--- src/rtl/xrv_pkg.sv ---
// ---------------------------------------------------------------------------
// xrv_pkg
// Shared encodings for the XRV M-extension arithmetic blocks.
//   - Divider operation types (funct3[1:0]): DIV, DIVU, REM, REMU
//   - Multiplier operation types (funct3[1:0]): MUL, MULH, MULHSU, MULHU
//   - Divider FSM state constants
//   - Small helpers for decoding the divider operation type
// No ports; imported by the datapath blocks.
// ---------------------------------------------------------------------------
package xrv_pkg;

  // Divider operation types, taken straight from funct3[1:0]
  localparam logic [1:0] DIV  = 2'b00;
  localparam logic [1:0] DIVU = 2'b01;
  localparam logic [1:0] REM  = 2'b10;
  localparam logic [1:0] REMU = 2'b11;

  // Multiplier operation types, taken straight from funct3[1:0]
  localparam logic [1:0] MUL    = 2'b00;
  localparam logic [1:0] MULH   = 2'b01;
  localparam logic [1:0] MULHSU = 2'b10;
  localparam logic [1:0] MULHU  = 2'b11;

  // Divider FSM states
  localparam logic [1:0] ST_IDLE = 2'b00;
  localparam logic [1:0] ST_CALC = 2'b01;
  localparam logic [1:0] ST_SIGN = 2'b10;

  // Most negative 32-bit value and all-ones, used by the special cases
  localparam logic [31:0] INT_MIN  = 32'h8000_0000;
  localparam logic [31:0] ALL_ONES = 32'hFFFF_FFFF;

  // Bit 0 of the divider type is clear for the signed flavours
  function automatic logic div_is_signed(input logic [1:0] t);
    return ~t[0];
  endfunction

  // Bit 1 of the divider type selects remainder over quotient
  function automatic logic div_is_rem(input logic [1:0] t);
    return t[1];
  endfunction

endpackage

--- src/rtl/xrv_div.sv ---
// ---------------------------------------------------------------------------
// xrv_div
// Iterative 32-bit RISC-V divider (DIV/DIVU/REM/REMU), restoring algorithm,
// one quotient bit per cycle.
//
// Ports:
//   clk          in   1   clock, rising edge
//   rstb         in   1   asynchronous active-low reset
//   a            in   32  dividend (rs1)
//   b            in   32  divisor (rs2)
//   div_type     in   2   funct3[1:0]: 00 DIV, 01 DIVU, 10 REM, 11 REMU
//   valid        in   1   start request; a, b, div_type sampled with it
//   busy         out  1   high while an operation is in progress
//   result       out  32  quotient or remainder per div_type
//   result_valid out  1   single-cycle pulse when result is new
//
// Divide-by-zero and signed overflow complete on the sampling edge without
// leaving IDLE. Everything else takes IDLE -> 32 x CALC -> SIGN -> IDLE,
// with result_valid visible after the 34th edge.
// ---------------------------------------------------------------------------
module xrv_div
  import xrv_pkg::*;
(
  input  logic        clk,
  input  logic        rstb,
  input  logic [31:0] a,
  input  logic [31:0] b,
  input  logic [1:0]  div_type,
  input  logic        valid,
  output logic        busy,
  output logic [31:0] result,
  output logic        result_valid
);

  logic [1:0]  state;
  logic [4:0]  count;

  // Datapath: dividend register doubles as the quotient shift register
  logic [31:0] dividend;
  logic [31:0] divisor;
  logic [31:0] prem;
  logic        q_neg;
  logic        r_neg;
  logic [1:0]  op_type;

  // Decode of the incoming request, only meaningful while in IDLE
  logic        in_signed;
  logic        in_rem;
  logic        div_zero;
  logic        overflow;

  assign in_signed = div_is_signed(div_type);
  assign in_rem    = div_is_rem(div_type);
  assign div_zero  = (b == 32'd0);
  assign overflow  = in_signed && (a == INT_MIN) && (b == ALL_ONES);

  // One restoring step: the partial remainder shifted left with the next
  // dividend bit appended is 33 bits wide, and the single subtractor's
  // borrow (bit 32) says whether the divisor fits.
  logic [32:0] shifted;
  logic [32:0] diff;
  logic        fits;

  assign shifted = {1'b0, prem, dividend[31]};
  assign diff    = shifted - {1'b0, divisor};
  assign fits    = ~diff[32];

  // Final sign fix-up: pick quotient or remainder, then negate when the
  // applicable sign is set for a signed operation.
  logic [31:0] raw_out;
  logic        do_negate;
  logic [31:0] fixed_out;

  assign raw_out   = div_is_rem(op_type) ? prem : dividend;
  assign do_negate = div_is_signed(op_type) && (div_is_rem(op_type) ? r_neg : q_neg);
  assign fixed_out = do_negate ? (~raw_out + 32'd1) : raw_out;

  assign busy = (state != ST_IDLE);

  // Control and output registers. result_valid defaults low every cycle so
  // it can only ever be a one-cycle pulse; valid outside IDLE is ignored.
  always_ff @(posedge clk or negedge rstb) begin
    if (!rstb) begin
      state        <= ST_IDLE;
      count        <= 5'd0;
      result       <= 32'd0;
      result_valid <= 1'b0;
    end else begin
      result_valid <= 1'b0;
      case (state)
        ST_IDLE: begin
          if (valid) begin
            if (div_zero) begin
              result       <= in_rem ? a : ALL_ONES;
              result_valid <= 1'b1;
            end else if (overflow) begin
              result       <= in_rem ? 32'd0 : INT_MIN;
              result_valid <= 1'b1;
            end else begin
              count <= 5'd31;
              state <= ST_CALC;
            end
          end
        end
        ST_CALC: begin
          count <= count - 5'd1;
          if (count == 5'd0) begin
            state <= ST_SIGN;
          end
        end
        ST_SIGN: begin
          result       <= fixed_out;
          result_valid <= 1'b1;
          state        <= ST_IDLE;
        end
        default: begin
          state <= ST_IDLE;
        end
      endcase
    end
  end

  // Datapath registers carry no reset: they are always reloaded on an
  // accepted request before anything reaches the outputs. Loading them on
  // a special-case request is harmless since the FSM stays in IDLE.
  always_ff @(posedge clk) begin
    case (state)
      ST_IDLE: begin
        if (valid) begin
          dividend <= (in_signed && a[31]) ? (~a + 32'd1) : a;
          divisor  <= (in_signed && b[31]) ? (~b + 32'd1) : b;
          q_neg    <= a[31] ^ b[31];
          r_neg    <= a[31];
          op_type  <= div_type;
          prem     <= 32'd0;
        end
      end
      ST_CALC: begin
        prem     <= fits ? diff[31:0] : shifted[31:0];
        dividend <= {dividend[30:0], fits};
      end
      default: begin
      end
    endcase
  end

endmodule

--- config.mk ---
export PLATFORM = asap7
export DESIGN_NAME = xrv_div
export DESIGN_NICKNAME = d
export VERILOG_FILES = /design/src/rtl/xrv_pkg.sv /design/src/rtl/xrv_div.sv
export SDC_FILE = /design/constraint.sdc
export NUM_CORES = 1
export LEC_CHECK = 0
export ABC_CLOCK_PERIOD_IN_PS = 545
export BUFFER_PORTS_ARGS = -buffer_cell BUFx3_ASAP7_75t_R
export CORE_MARGIN = 2
export CORE_UTILIZATION = 55
export CORNER = BC
export DETAILED_ROUTE_END_ITERATION = 7
export PLACE_DENSITY = 0.76
export SLEW_MARGIN = 20
export SYNTH_ARGS = -nofsm -noshare
export SYNTH_HDL_FRONTEND = slang
export SYNTH_SLANG_ARGS = --single-unit
--- constraint.sdc ---
# times in ps, capacitances in fF
create_clock -name clk -period 545 [get_ports clk]
set_clock_uncertainty 5 [all_clocks]
set_input_delay 109 -clock clk [delete_from_list [all_inputs] [get_ports clk]]
set_output_delay 109 -clock clk [all_outputs]
set_load 1 [all_outputs]
## After elaboration in Yosys (flattened, before gate mapping)

Cells that the tools add are included.
Widths: inputs -> output; s select.

- Word-level logic and storage cells: 76
- Output and inout port bits: 34
- Register bits: 140
- Input port bits: 69

- Mux-type cells: 29
- Reduce and logical (&&, ||, !) cells: 16
- Bitwise operators: 7
- Equality and inequality tests: 9
- Add/sub/neg operators: 5

Operators with widths:

| kind | number |
|---|---|
| $mux 32 | 12 |
| $pmux 32 s2 | 3 |
| $add 32x1->32 const B | 3 |
| $not 32->32 | 3 |
| $eq 32x32->1 const B | 2 |
| $sub 33x32->33 | 1 |
| $logic_not 32->1 | 1 |
| $mux 5 | 3 |
| $pmux 5 s2 | 1 |
| $mux 2 | 4 |
| $ne 2x2->1 const B | 4 |
| $reduce_and 4->1 | 2 |
| $reduce_bool 2->1 | 3 |
| $logic_and 1x1->1 | 5 |
| $logic_not 5->1 | 1 |
| $sub 5x1->5 const B | 1 |
| $mux 1 | 4 |
| $pmux 2 s2 | 1 |
| $reduce_and 2->1 | 2 |
| $ne 3x3->1 const B | 1 |
| $not 1->1 | 3 |
| $reduce_and 3->1 | 1 |
| $eq 2x1->1 const B | 1 |
| $eq 2x2->1 const B | 1 |
| 3 further kinds | 3 |

## Longest topological paths before layout

Gate-level depths: netlist of run 1.

- Depth after elaboration: 7
- Depth in mapped cells: 15
- Gate-level depth less buffers: 13

## Worst setup path after synthesis of run 1

Ideal clock, no wire load.

- Kind: input-to-reg
- Start: input b[4]
- End: register result[4]
- Buffers on the path: 1
- Slack: 94.7 ps
- Stages: 11
- Data required time: 524.8 ps
- Setup time: 15.2 ps
- Data arrival time: 430.0 ps
- Cell sequence: OR5x1 OR4x1 OR4x1 OR4x1 OR3x1 OR5x1 NOR2x2 BUFx3 OAI21x1 OA211x2 AOI21x1

- Word-level cells in the longest chain between the ends: 4
- Elaborated cells between the ends (all ways): 8
- Those cells by class: eq/ne (2); mux (3); reduce/logical (3)

RTL lines:

| what | RTL line | RTL |
|---|---|---|
| start, declared | xrv_div.sv:27 | `input logic [31:0] b,` |
| $eq 32x32->1 / $logic_not 32->1 (equally long branches) | xrv_div.sv:55, xrv_div.sv:54 |  |
| $logic_and 1x1->1 / $mux 32 (equally long branches) | xrv_div.sv:55, xrv_div.sv:93 |  |
| $ne 3x3->1 (no line) / $mux 32 (equally long branches) | - |  |
| $reduce_and 3->1 (no line) / $pmux 32 s2 (equally long branches) | - |  |
| end signal, assigned | xrv_div.sv:94 | `result <= in_rem ? a : ALL_ONES;` |
| end signal, assigned | xrv_div.sv:97 | `result <= in_rem ? 32'd0 : INT_MIN;` |
| end signal, assigned | xrv_div.sv:112 | `result <= fixed_out;` |
| end, declared | xrv_div.sv:31 | `output logic [31:0] result,` |

Parallel ways exist; a longest one is shown, timed or not. The select of a mux whose other input is x is not followed.
A chain may end at the register's enable or synchronous reset.

## Worst setup path in the final report of run 1

- Start: input b[3]
- End: register result[4]

Same word-level chain as after synthesis.

==> results.cfg, run 1 <==
[placed_design]
postPlaceCellArea_um2 = 170.7
pre_cts_slack_ps = 42.62
gp_congestion = 0.6235
dp.final_hpwl_um = 2699
portBuffers = 102

[route]
wl_m3_um = 1612
wl_per_cell_um = 2.279
vias = 11996
drtIter0Drc = 301
wl_um = 3452
wl_m4_um = 348
drtAntennaViolNets = 0
via_per_inst = 7.918
m2Wirelength_um = 1435
dr.pass1.iters = 4
drc = 0

[layout]
n_antenna_cell = 0
design_area_um2 = 176.2
final_util_pct = 61.89
nets = 1448
layout_commonest_cell = AO21x1
final_cell_mix = 135 x AO21x1, 130 x INVx1, 111 x AND2x2
final_layout_size_suffix_gt1_share_pct = 44.64
syn_to_final_growth_pct = 9.671

[clocking]
clkSinkCount = 140
clock_latency_ps = 63
clk_pin_slew_ps = 14
cts_buffer_depth = 2
numCtsBuffers = 17
clockRootBuffer = BUFx4
cts_setup_buffers = 0
cts.hold.buffers_added = 0
cts_tree = done
cts.htree.levels = 4
cts_resized = 0

[critical_path]
end_kind = flop
cp-start-kind = input port
crit_type = input port to flop
reg2regPathDepth = 13
critPathRequiredTime_ps = 593
arrival_ps = 496
crit_fanout = 14

[global_routing]
grt_overflow = 0
grt_util_all_layers_pct = 9.130
grt_pass1_wl_um = 5436
grt_pass1_vias = 10759
grt_max_degree = 71

[floorplanning]
die_w_um = 21.09
initial_core_util_pct = 56.44
fp.dieH_um = 21.09
core_area_um2 = 284.7
io_pins = 103
die-area_um2 = 444.9
num_rows = 62

[run_status]
status = finished, final reports clean

[sta]
tightest_slew_ps = 276.0
finalHoldViolCount = 0
holdWs_ps = 32.22
fmax_mhz = 2236
slew_headroom_pct = 13.75
fin_crit_sh_pct = 82.07
fin_setup_tns_ps = 0
setup_violations = 0
worst_slack_ps = 97.69
finalCriticalPeriod_ps = 447.3
drv_slew = 0
rsz0062_at_grt = no

[synth]
syn-cell-area_um2 = 160.7
synth_warnings = 1
syn_inst = 1277
ys_seq_elements = 140
ys_seq_area_share_pct = 27.58
synth.avg_cell_area_um2 = 0.1258
synthDistinctLibCells = 41

[job]
max_cap_viol_count = 0

[worst_hold_path]
hold_class = flop to flop
hold_depth = 1

[power]
power_density_nw_per_um2 = 21320
p_leak_uw = 0.1213
peakVddDrop_mv = 9.057
## report_power, final
| part | leakage [µW] | internal [µW] | switching, µW |
|---|---|---|---|
| clock | 0.00472 | 227 | 175 |
| combinational | 0.0965 | 1390 | 1070 |
| sequential | 0.0200 | 692 | 202 |
## cell families (layout without fill, tap and decap cells)
logic type	after synthesis	in the layout	share of synthesized area (%)
compound gates	399	399	27.41
fa+ha+maj	30	30	2.495
other cells	1	40	0.02722
buf+inv	197	272	6.623
flops	140	140	27.58
simple gates	365	365	21.39
xor+xnor	145	145	14.47
## critical path, cell delays in order
cell     delay, ps
BUFx3           12
OR5x1           40
OR4x1           41
OR4x1           37
OR4x1           41
OR3x1           29
OR5x1           49
OA21x2          26
NOR2x2          20
NOR2x2          25
INVx2           25
OA211x2         24
AOI21x1          7
## routing by layer
| metal | up-vias | track usage (%) | share of wire, % |
|---|---|---|---|
| M7 | - | 0 | 0 |
| M6 | 0 | 0 | 0 |
| M5 | 0 | 1.643 | 1.6 |
| M4 | 51 | 2.286 | 10 |
| M3 | 744 | 17.59 | 47 |
| M2 | 6554 | 22.80 | 42 |
| M1 | 4647 | - | - |
## per-stage QoR
| step | power [µW] | cells |
|---|---|---|
| after floorplan | 3130 | 1316 |
| final | 3758 | 1515 |
| after detailed placement | 3351 | 1483 |
| after global routing | 3876 | 1515 |
| after global placement | 3332 | 1483 |
| after CTS | 3750 | 1515 |
## final timing paths
path / startpoint / endpoint / slack, ps
max reg2reg: divisor[0]$_DFFE_PP_ / prem[4]$_SDFFCE_PN0P_ / 134
max in group asynchronous: rstb / state[1]$_DFFE_PN0P_ / 454
max: b[3] / result[4]$_DFFE_PN0P_ / 98
min: divisor[1]$_DFFE_PP_ / divisor[1]$_DFFE_PP_ / 32
min in group asynchronous: rstb / result[6]$_DFFE_PN0P_ / 44
min reg2reg: divisor[1]$_DFFE_PP_ / divisor[1]$_DFFE_PP_ / 32
## state kept, by name, summed over array words and instances, names as in the netlist
| register | count |
|---|---|
| dividend | 32 |
| prem | 32 |
| result | 32 |
| count | 5 |
| r_neg | 1 |
| divisor | 32 |
| result_valid | 1 |
| state | 2 |
| q_neg | 1 |
| op_type | 2 |
## synth_stat cells (all sizes together)
master	instances	share of area [%]
DFFHQN	100	18
OA211	38	2.8
OR4	14	0.89
OAI22	5	0.45
XNOR2	107	11
AO222	1	0.11
OA222	27	2.9
OR5	5	0.36
BUF	66	3.0
OA31	1	0.14
AO21	135	7.3
AO221	15	1.4
AO31	1	0.15
OAI21	21	1.5
XOR2	38	3.8
INV	131	3.6
NOR2	27	1.6
AND2	111	6.0
AO32	34	2.5
AOI22	1	0.091
NAND2	51	2.8
AOI21	34	2.5
DFFASRHQN	40	9.4
TIEHI	1	0.027
AO22	2	0.16
OR2	39	2.1
NAND3	21	2.1
OA21	82	5.2
OA22	1	0.091
AND5	5	0.36
OR3	39	2.1
NOR3	1	0.10
AND3	40	2.2
FA	1	0.13
AO211	1	0.15
MAJ	29	2.4
AND4	12	0.76
## cell type report
| type | count | area (µm²) |
|---|---|---|
| timing repair buffer | 109 | 9.535 |
| inverter | 131 | 5.745 |
| fill | 1557 | 108.5 |
| clock buffer | 22 | 4.214 |
| sequential | 140 | 44.32 |
| tap | 124 | 3.616 |
| tie | 40 | 1.750 |
| multi-input combinational | 939 | 105.7 |
| clock inverter | 10 | 1.371 |
Power figures use the tool's default switching activity.
==> inputs of run 2 (changes only) <==
ABC_CLOCK_PERIOD_IN_PS = 430   (was 545)
clock period = 430 ps   (was 545 ps; I/O delays follow)
==> run 2 against run 1 <==
Critical path type is now flop to flop. Worst setup slack got worse by 49 ps. Count of clock-buffer cells in the layout increased by 3. Die area unchanged. Routed wire length increased by 1.3%. First-iteration DRC count increased by 4.7%. Register-to-register slack got worse by 85 ps. Design area increased by 0.89%. Global-route usage about the same. Combinational power increased by 27%. Sequential power increased by 26%. Critical path depth unchanged. Highest routed layer unchanged. Power increased by 28%.
==> results.cfg, run 2 (synthesis results as in run 1) <==
[power]
peakVddDrop_mv = 9.667
finalPower_uw = 4801
p_leak_uw = 0.1239
power_density_nw_per_um2 = 27000

[route]
via_per_inst = 7.949
drtAntennaViolNets = 0
m2Wirelength_um = 1440
drtIter0Drc = 315
dr.pass1.iters = 4
wl_um = 3498
wl_m3_um = 1629
wl_per_cell_um = 2.285
vias = 12170
wl_m4_um = 357
drc = 0

[clocking]
numCtsBuffers = 17
cts_resized = 0
clk_pin_slew_ps = 14
cts_tree = done
clkSinkCount = 140
clock_latency_ps = 64
cts.htree.levels = 4
cts.hold.buffers_added = 0
clockRootBuffer = BUFx4
cts_buffer_depth = 2
cts_setup_buffers = 0

[sta]
finalCriticalPeriod_ps = 381.2
drv_slew = 0
setup_violations = 0
rsz0062_at_grt = no
slew_headroom_pct = 48.64
fin_crit_sh_pct = 88.66
fmax_mhz = 2623
tightest_slew_ps = 164.3
fin_setup_tns_ps = 0
finalHoldViolCount = 0

[critical_path]
crit_fanout = 17
crit_path_start = divisor[0]$_DFFE_PP_
timing.rr.start = divisor[0]$_DFFE_PP_
crit_type = flop to flop
critPathSlowestCell = XNOR2x2
max_stage_delay_ps = 42
critPathRequiredTime_ps = 482
arrival_ps = 433
crit_chain = INVx1 -> AND2x2 -> FAx1 -> MAJx2 -> OA211x2 -> OA211x2 -> AO21x1 -> AO32x1 -> OR2x2 -> XNOR2x2 -> INVx1 -> AO32x1 -> OR2x2
cp-start-kind = flop
end_kind = flop
reg2regPathDepth = 13

[layout]
layout_commonest_cell = AO21x1
final_cell_mix = 135 x AO21x1, 130 x INVx1, 121 x BUFx3
num-fill-cells = 1547
nets = 1464
final_layout_size_suffix_gt1_share_pct = 45.27
design_area_um2 = 177.8
n_antenna_cell = 0
syn_to_final_growth_pct = 10.65

[placed_design]
postPlaceCellArea_um2 = 172.3
dp.final_hpwl_um = 2759
portBuffers = 102
gp_congestion = 0.6017

[global_routing]
grt_pass1_wl_um = 5448
grt_util_all_layers_pct = 9.168
grt_overflow = 0
grt_max_degree = 44
grt_pass1_vias = 10662

[floorplanning]
die_w_um = 21.09
io_pins = 103
fp.dieH_um = 21.09
num_rows = 62
die-area_um2 = 444.9
core_area_um2 = 284.7
initial_core_util_pct = 56.44

[worst_hold_path]
hold_class = input port to async pin

[job]
max_cap_viol_count = 0

[run_status]
status = finished, final reports clean
[run 2: cell types whose count changed in the layout (fill, tap and decap cells not counted)]
cell,previous run,this run
BUFx6f,0,4
BUFx4f,0,3
INVx2,1,2
BUFx2,2,1
INVx6,0,1
INVx4,4,0
INVx5,3,2
INVx3,1,3
BUFx3,109,121
BUFx24,0,1
CKINVDCx5p33,2,0
[run 2: metal layers]
| metal | global-route usage, % | part of all wire [%] | up-vias |
|---|---|---|---|
| M5 | 1.856 | 2.0 | 0 |
| M7 | 0 | 0 | - |
| M4 | 2.251 | 10 | 71 |
| M1 | - | - | 4679 |
| M3 | 17.48 | 47 | 730 |
| M6 | 0 | 0 | 0 |
| M2 | 22.97 | 41 | 6690 |
[run 2: worst max-delay path, delay by kind of cell (launching register included)]
| family | cells | cell delay [ps] |
|---|---|---|
| AO/OA/AOI/OAI | 5 | 130 |
| AND/OR/NAND/NOR | 3 | 54 |
| buffers and inverters | 2 | 53 |
| adder cells (fa/ha/maj) | 2 | 46 |
| XOR/XNOR | 1 | 42 |
| flip-flops | 1 | 39 |
[run 2: report_power, final]
group / total, µW / leakage [µW] / switching, µW / internal, µW
registers: 1130 / 0.0200 / 255 / 877
clock network: 537 / 0.00509 / 210 / 327
logic: 3130 / 0.0988 / 1360 / 1770
[run 2: worst paths after layout]
path / slack, ps / to
setup reg to reg: 49 / prem[27]$_SDFFCE_PN0P_
min in group clk: 34 / divisor[1]$_DFFE_PP_
max in group asynchronous: 365 / state[1]$_DFFE_PN0P_
setup / recovery: 49 / prem[27]$_SDFFCE_PN0P_
hold reg to reg: 34 / divisor[1]$_DFFE_PP_
hold / removal: 24 / result[8]$_DFFE_PN0P_
[run 2: final cells by class]
cell class / count / area [µm²] / share of cell area (%)
multi-input combinational: 939 / 105.7 / 59.44
tap: 124 / 3.616 / 2.033
clock buffer: 25 / 4.928 / 2.771
clock inverter: 7 / 0.5978 / 0.3362
timing repair buffer: 125 / 11.17 / 6.281
inverter: 131 / 5.745 / 3.231
tie: 40 / 1.750 / 0.9839
sequential: 140 / 44.32 / 24.93
[run 2: stage by stage]
stage	hold slack, ps	instances	util [%]	worst slack [ps]
floorplan	30.11	1316	-	2.744
global placement	34.17	1499	60.51	3.845
detailed placement	34.13	1499	60.51	1.493
CTS	26.23	1531	62.45	54.06
global route	22.50	1531	62.45	42.26
finish	24.00	1531	62.45	48.75
==> inputs of run 3 (changes only) <==
BUFFER_PORTS_ARGS = default   (was -buffer_cell BUFx3_ASAP7_75t_R)
DONT_BUFFER_PORTS = 1   (was default)
PLACE_DENSITY = 0.73   (was 0.76)
==> run 3 against run 2 <==
Design area fell by 4.4%. Core utilization fell by 2.8 points. Final cell count fell by 6.8%. Sequential power barely moved. Flip-flop and latch count did not move. First-iteration DRC count fell by 12%. Die area did not move. Clock power rose by 17%. Fmax rose by 0.46%. Largest cell class unchanged.
==> results.cfg, run 3 (synthesis results as in run 1) <==
[run_status]
status = finished, final reports clean

[floorplanning]
die_w_um = 21.09
fp.dieH_um = 21.09
num_rows = 62
io_pins = 103
die-area_um2 = 444.9
initial_core_util_pct = 56.44
core_area_um2 = 284.7

[sta]
fin_setup_tns_ps = 0
slew_headroom_pct = 51.46
fmax_mhz = 2635
rsz0062_at_grt = no
finalHoldViolCount = 0
finalCriticalPeriod_ps = 379.5
tightest_slew_ps = 155.3
setup_violations = 0
drv_slew = 0
fin_crit_sh_pct = 88.26

[clocking]
clk_pin_slew_ps = 12
numCtsBuffers = 17
cts.htree.levels = 4
cts_tree = done
cts_buffer_depth = 2
cts_resized = 0
cts_setup_buffers = 0
clkSinkCount = 140
clock_latency_ps = 64
clockRootBuffer = BUFx4

[placed_design]
dp.final_hpwl_um = 2740
gp_congestion = 0.6102
portBuffers = 0
placed_cells = 1392

[global_routing]
grt_pass1_wl_um = 5359
grt_pass1_vias = 10242
grt_overflow = 0
grt_max_degree = 47
grt_util_all_layers_pct = 9.160

[worst_hold_path]
hold_class = input port to async pin

[critical_path]
max_stage_delay_ps = 42
timing.rr.start = divisor[0]$_DFFE_PP_
crit_type = flop to flop
critPathSlowestCell = XNOR2x2
crit_path_end = prem[27]$_SDFFCE_PN0P_
reg2regPathDepth = 13
crit_buf_inv = 2
crit_family = compound AO/OA/AOI/OAI gates
cp-start-kind = flop
crit_chain = INVx1 -> AND2x2 -> FAx1 -> MAJx2 -> OA211x2 -> OA211x2 -> AO21x1 -> AO32x1 -> OR2x2 -> XNOR2x2 -> INVx1 -> AO32x1 -> OR2x2
worstReg2RegEnd = prem[27]$_SDFFCE_PN0P_
crit_fanout = 17
critPathRequiredTime_ps = 484
arrival_ps = 433
worst-path-stages = 13
r2r_slack_ps = 50
end_kind = flop
crit_path_start = divisor[0]$_DFFE_PP_

[layout]
syn_to_final_growth_pct = 5.734
multi_input_area_um2 = 105.7
num-fill-cells = 1527
nets = 1360
final_cell_mix = 135 x AO21x1, 130 x INVx1, 111 x AND2x2
layout_commonest_cell = AO21x1
seq_area_um2 = 44.32
layout.cells.non_filler = 1427
n_antenna_cell = 0
final_layout_size_suffix_gt1_share_pct = 40.91

[power]
peakVddDrop_mv = 9.487
power_density_nw_per_um2 = 28480
p_leak_uw = 0.1155

[route]
drtIter0Drc = 278
dr.pass1.iters = 4
wl_um = 3500
vias = 11729
via_per_inst = 8.219
wl_per_cell_um = 2.453
drc = 0
drtAntennaViolNets = 0

[job]
max_cap_viol_count = 0
-- run 3: cell types whose count changed in the layout (fill, tap and decap cells not counted), sizes merged --
cell | previous run | this run
CKINVDC | 0 | 1
BUF | 150 | 44
INV | 138 | 139
-- run 3: per-stage QoR --
step                      power, µW  hold WS [ps]  instance area, µm²  setup slack (ps)  utilization (%)
after floorplan                3967         30.11               162.4             2.744                -
after global placement         4177         31.04               162.9             10.10            57.20
final                          4839         10.79               169.9             50.48            59.67
after CTS                      4829         10.14               169.9             53.03            59.67
after global routing           4985         8.327               169.9             38.59            59.67
after detailed placement       4199         32.25               162.9             6.880            57.20
-- run 3: metal layers --
metal | routed length [µm] | up-vias | global-route usage, %
M7 | 0 | - | 0
M6 | 3 | 0 | 0
M5 | 92 | 2 | 2.220
M4 | 389 | 66 | 2.999
M3 | 1565 | 765 | 16.80
M2 | 1450 | 6425 | 22.73
M1 | - | 4471 | -
-- run 3: power by group --
group	internal, µW	switching (µW)	total (µW)
registers	877	256	1130
logic	1740	1340	3080
clock network	403	226	630
total	3010	1820	4840
-- run 3: repair_timing --
action | in CTS | in global routing
endpoints found under the hold margin | 17 | 0
setup endpoints to repair | 0 | 0
hold buffers | 3 | 0
-- run 3: worst min-delay path by stage --
| stage | start | end |
|---|---|---|
| after global routing | rstb | result[16]$_DFFE_PN0P_ |
| after CTS | rstb | result[17]$_DFFE_PN0P_ |
| final | rstb | result[17]$_DFFE_PN0P_ |
| after detailed placement | divisor[1]$_DFFE_PP_ | divisor[1]$_DFFE_PP_ |
| after floorplan | divisor[1]$_DFFE_PP_ | divisor[1]$_DFFE_PP_ |
| after global placement | divisor[1]$_DFFE_PP_ | divisor[1]$_DFFE_PP_ |
-- run 3: worst register-to-register path, stage delays in order, from the launching register on --
cell	delay [ps]
DFFHQNx1	38
INVx1	15
AND2x2	19
FAx1	19
MAJx2	27
OA211x2	24
OA211x2	24
AO21x1	23
AO32x1	29
OR2x2	18
XNOR2x2	43
INVx1	40
AO32x1	34
OR2x2	17
-- run 3: final cells by class --
cell class                 instances  area share [%]
timing repair buffer              21           1.158
tap                              124           2.128
sequential                       140           26.09
clock inverter                     9          0.6092
inverter                         131           3.381
tie                               40           1.030
clock buffer                      23           3.407
multi-input combinational        939           62.20
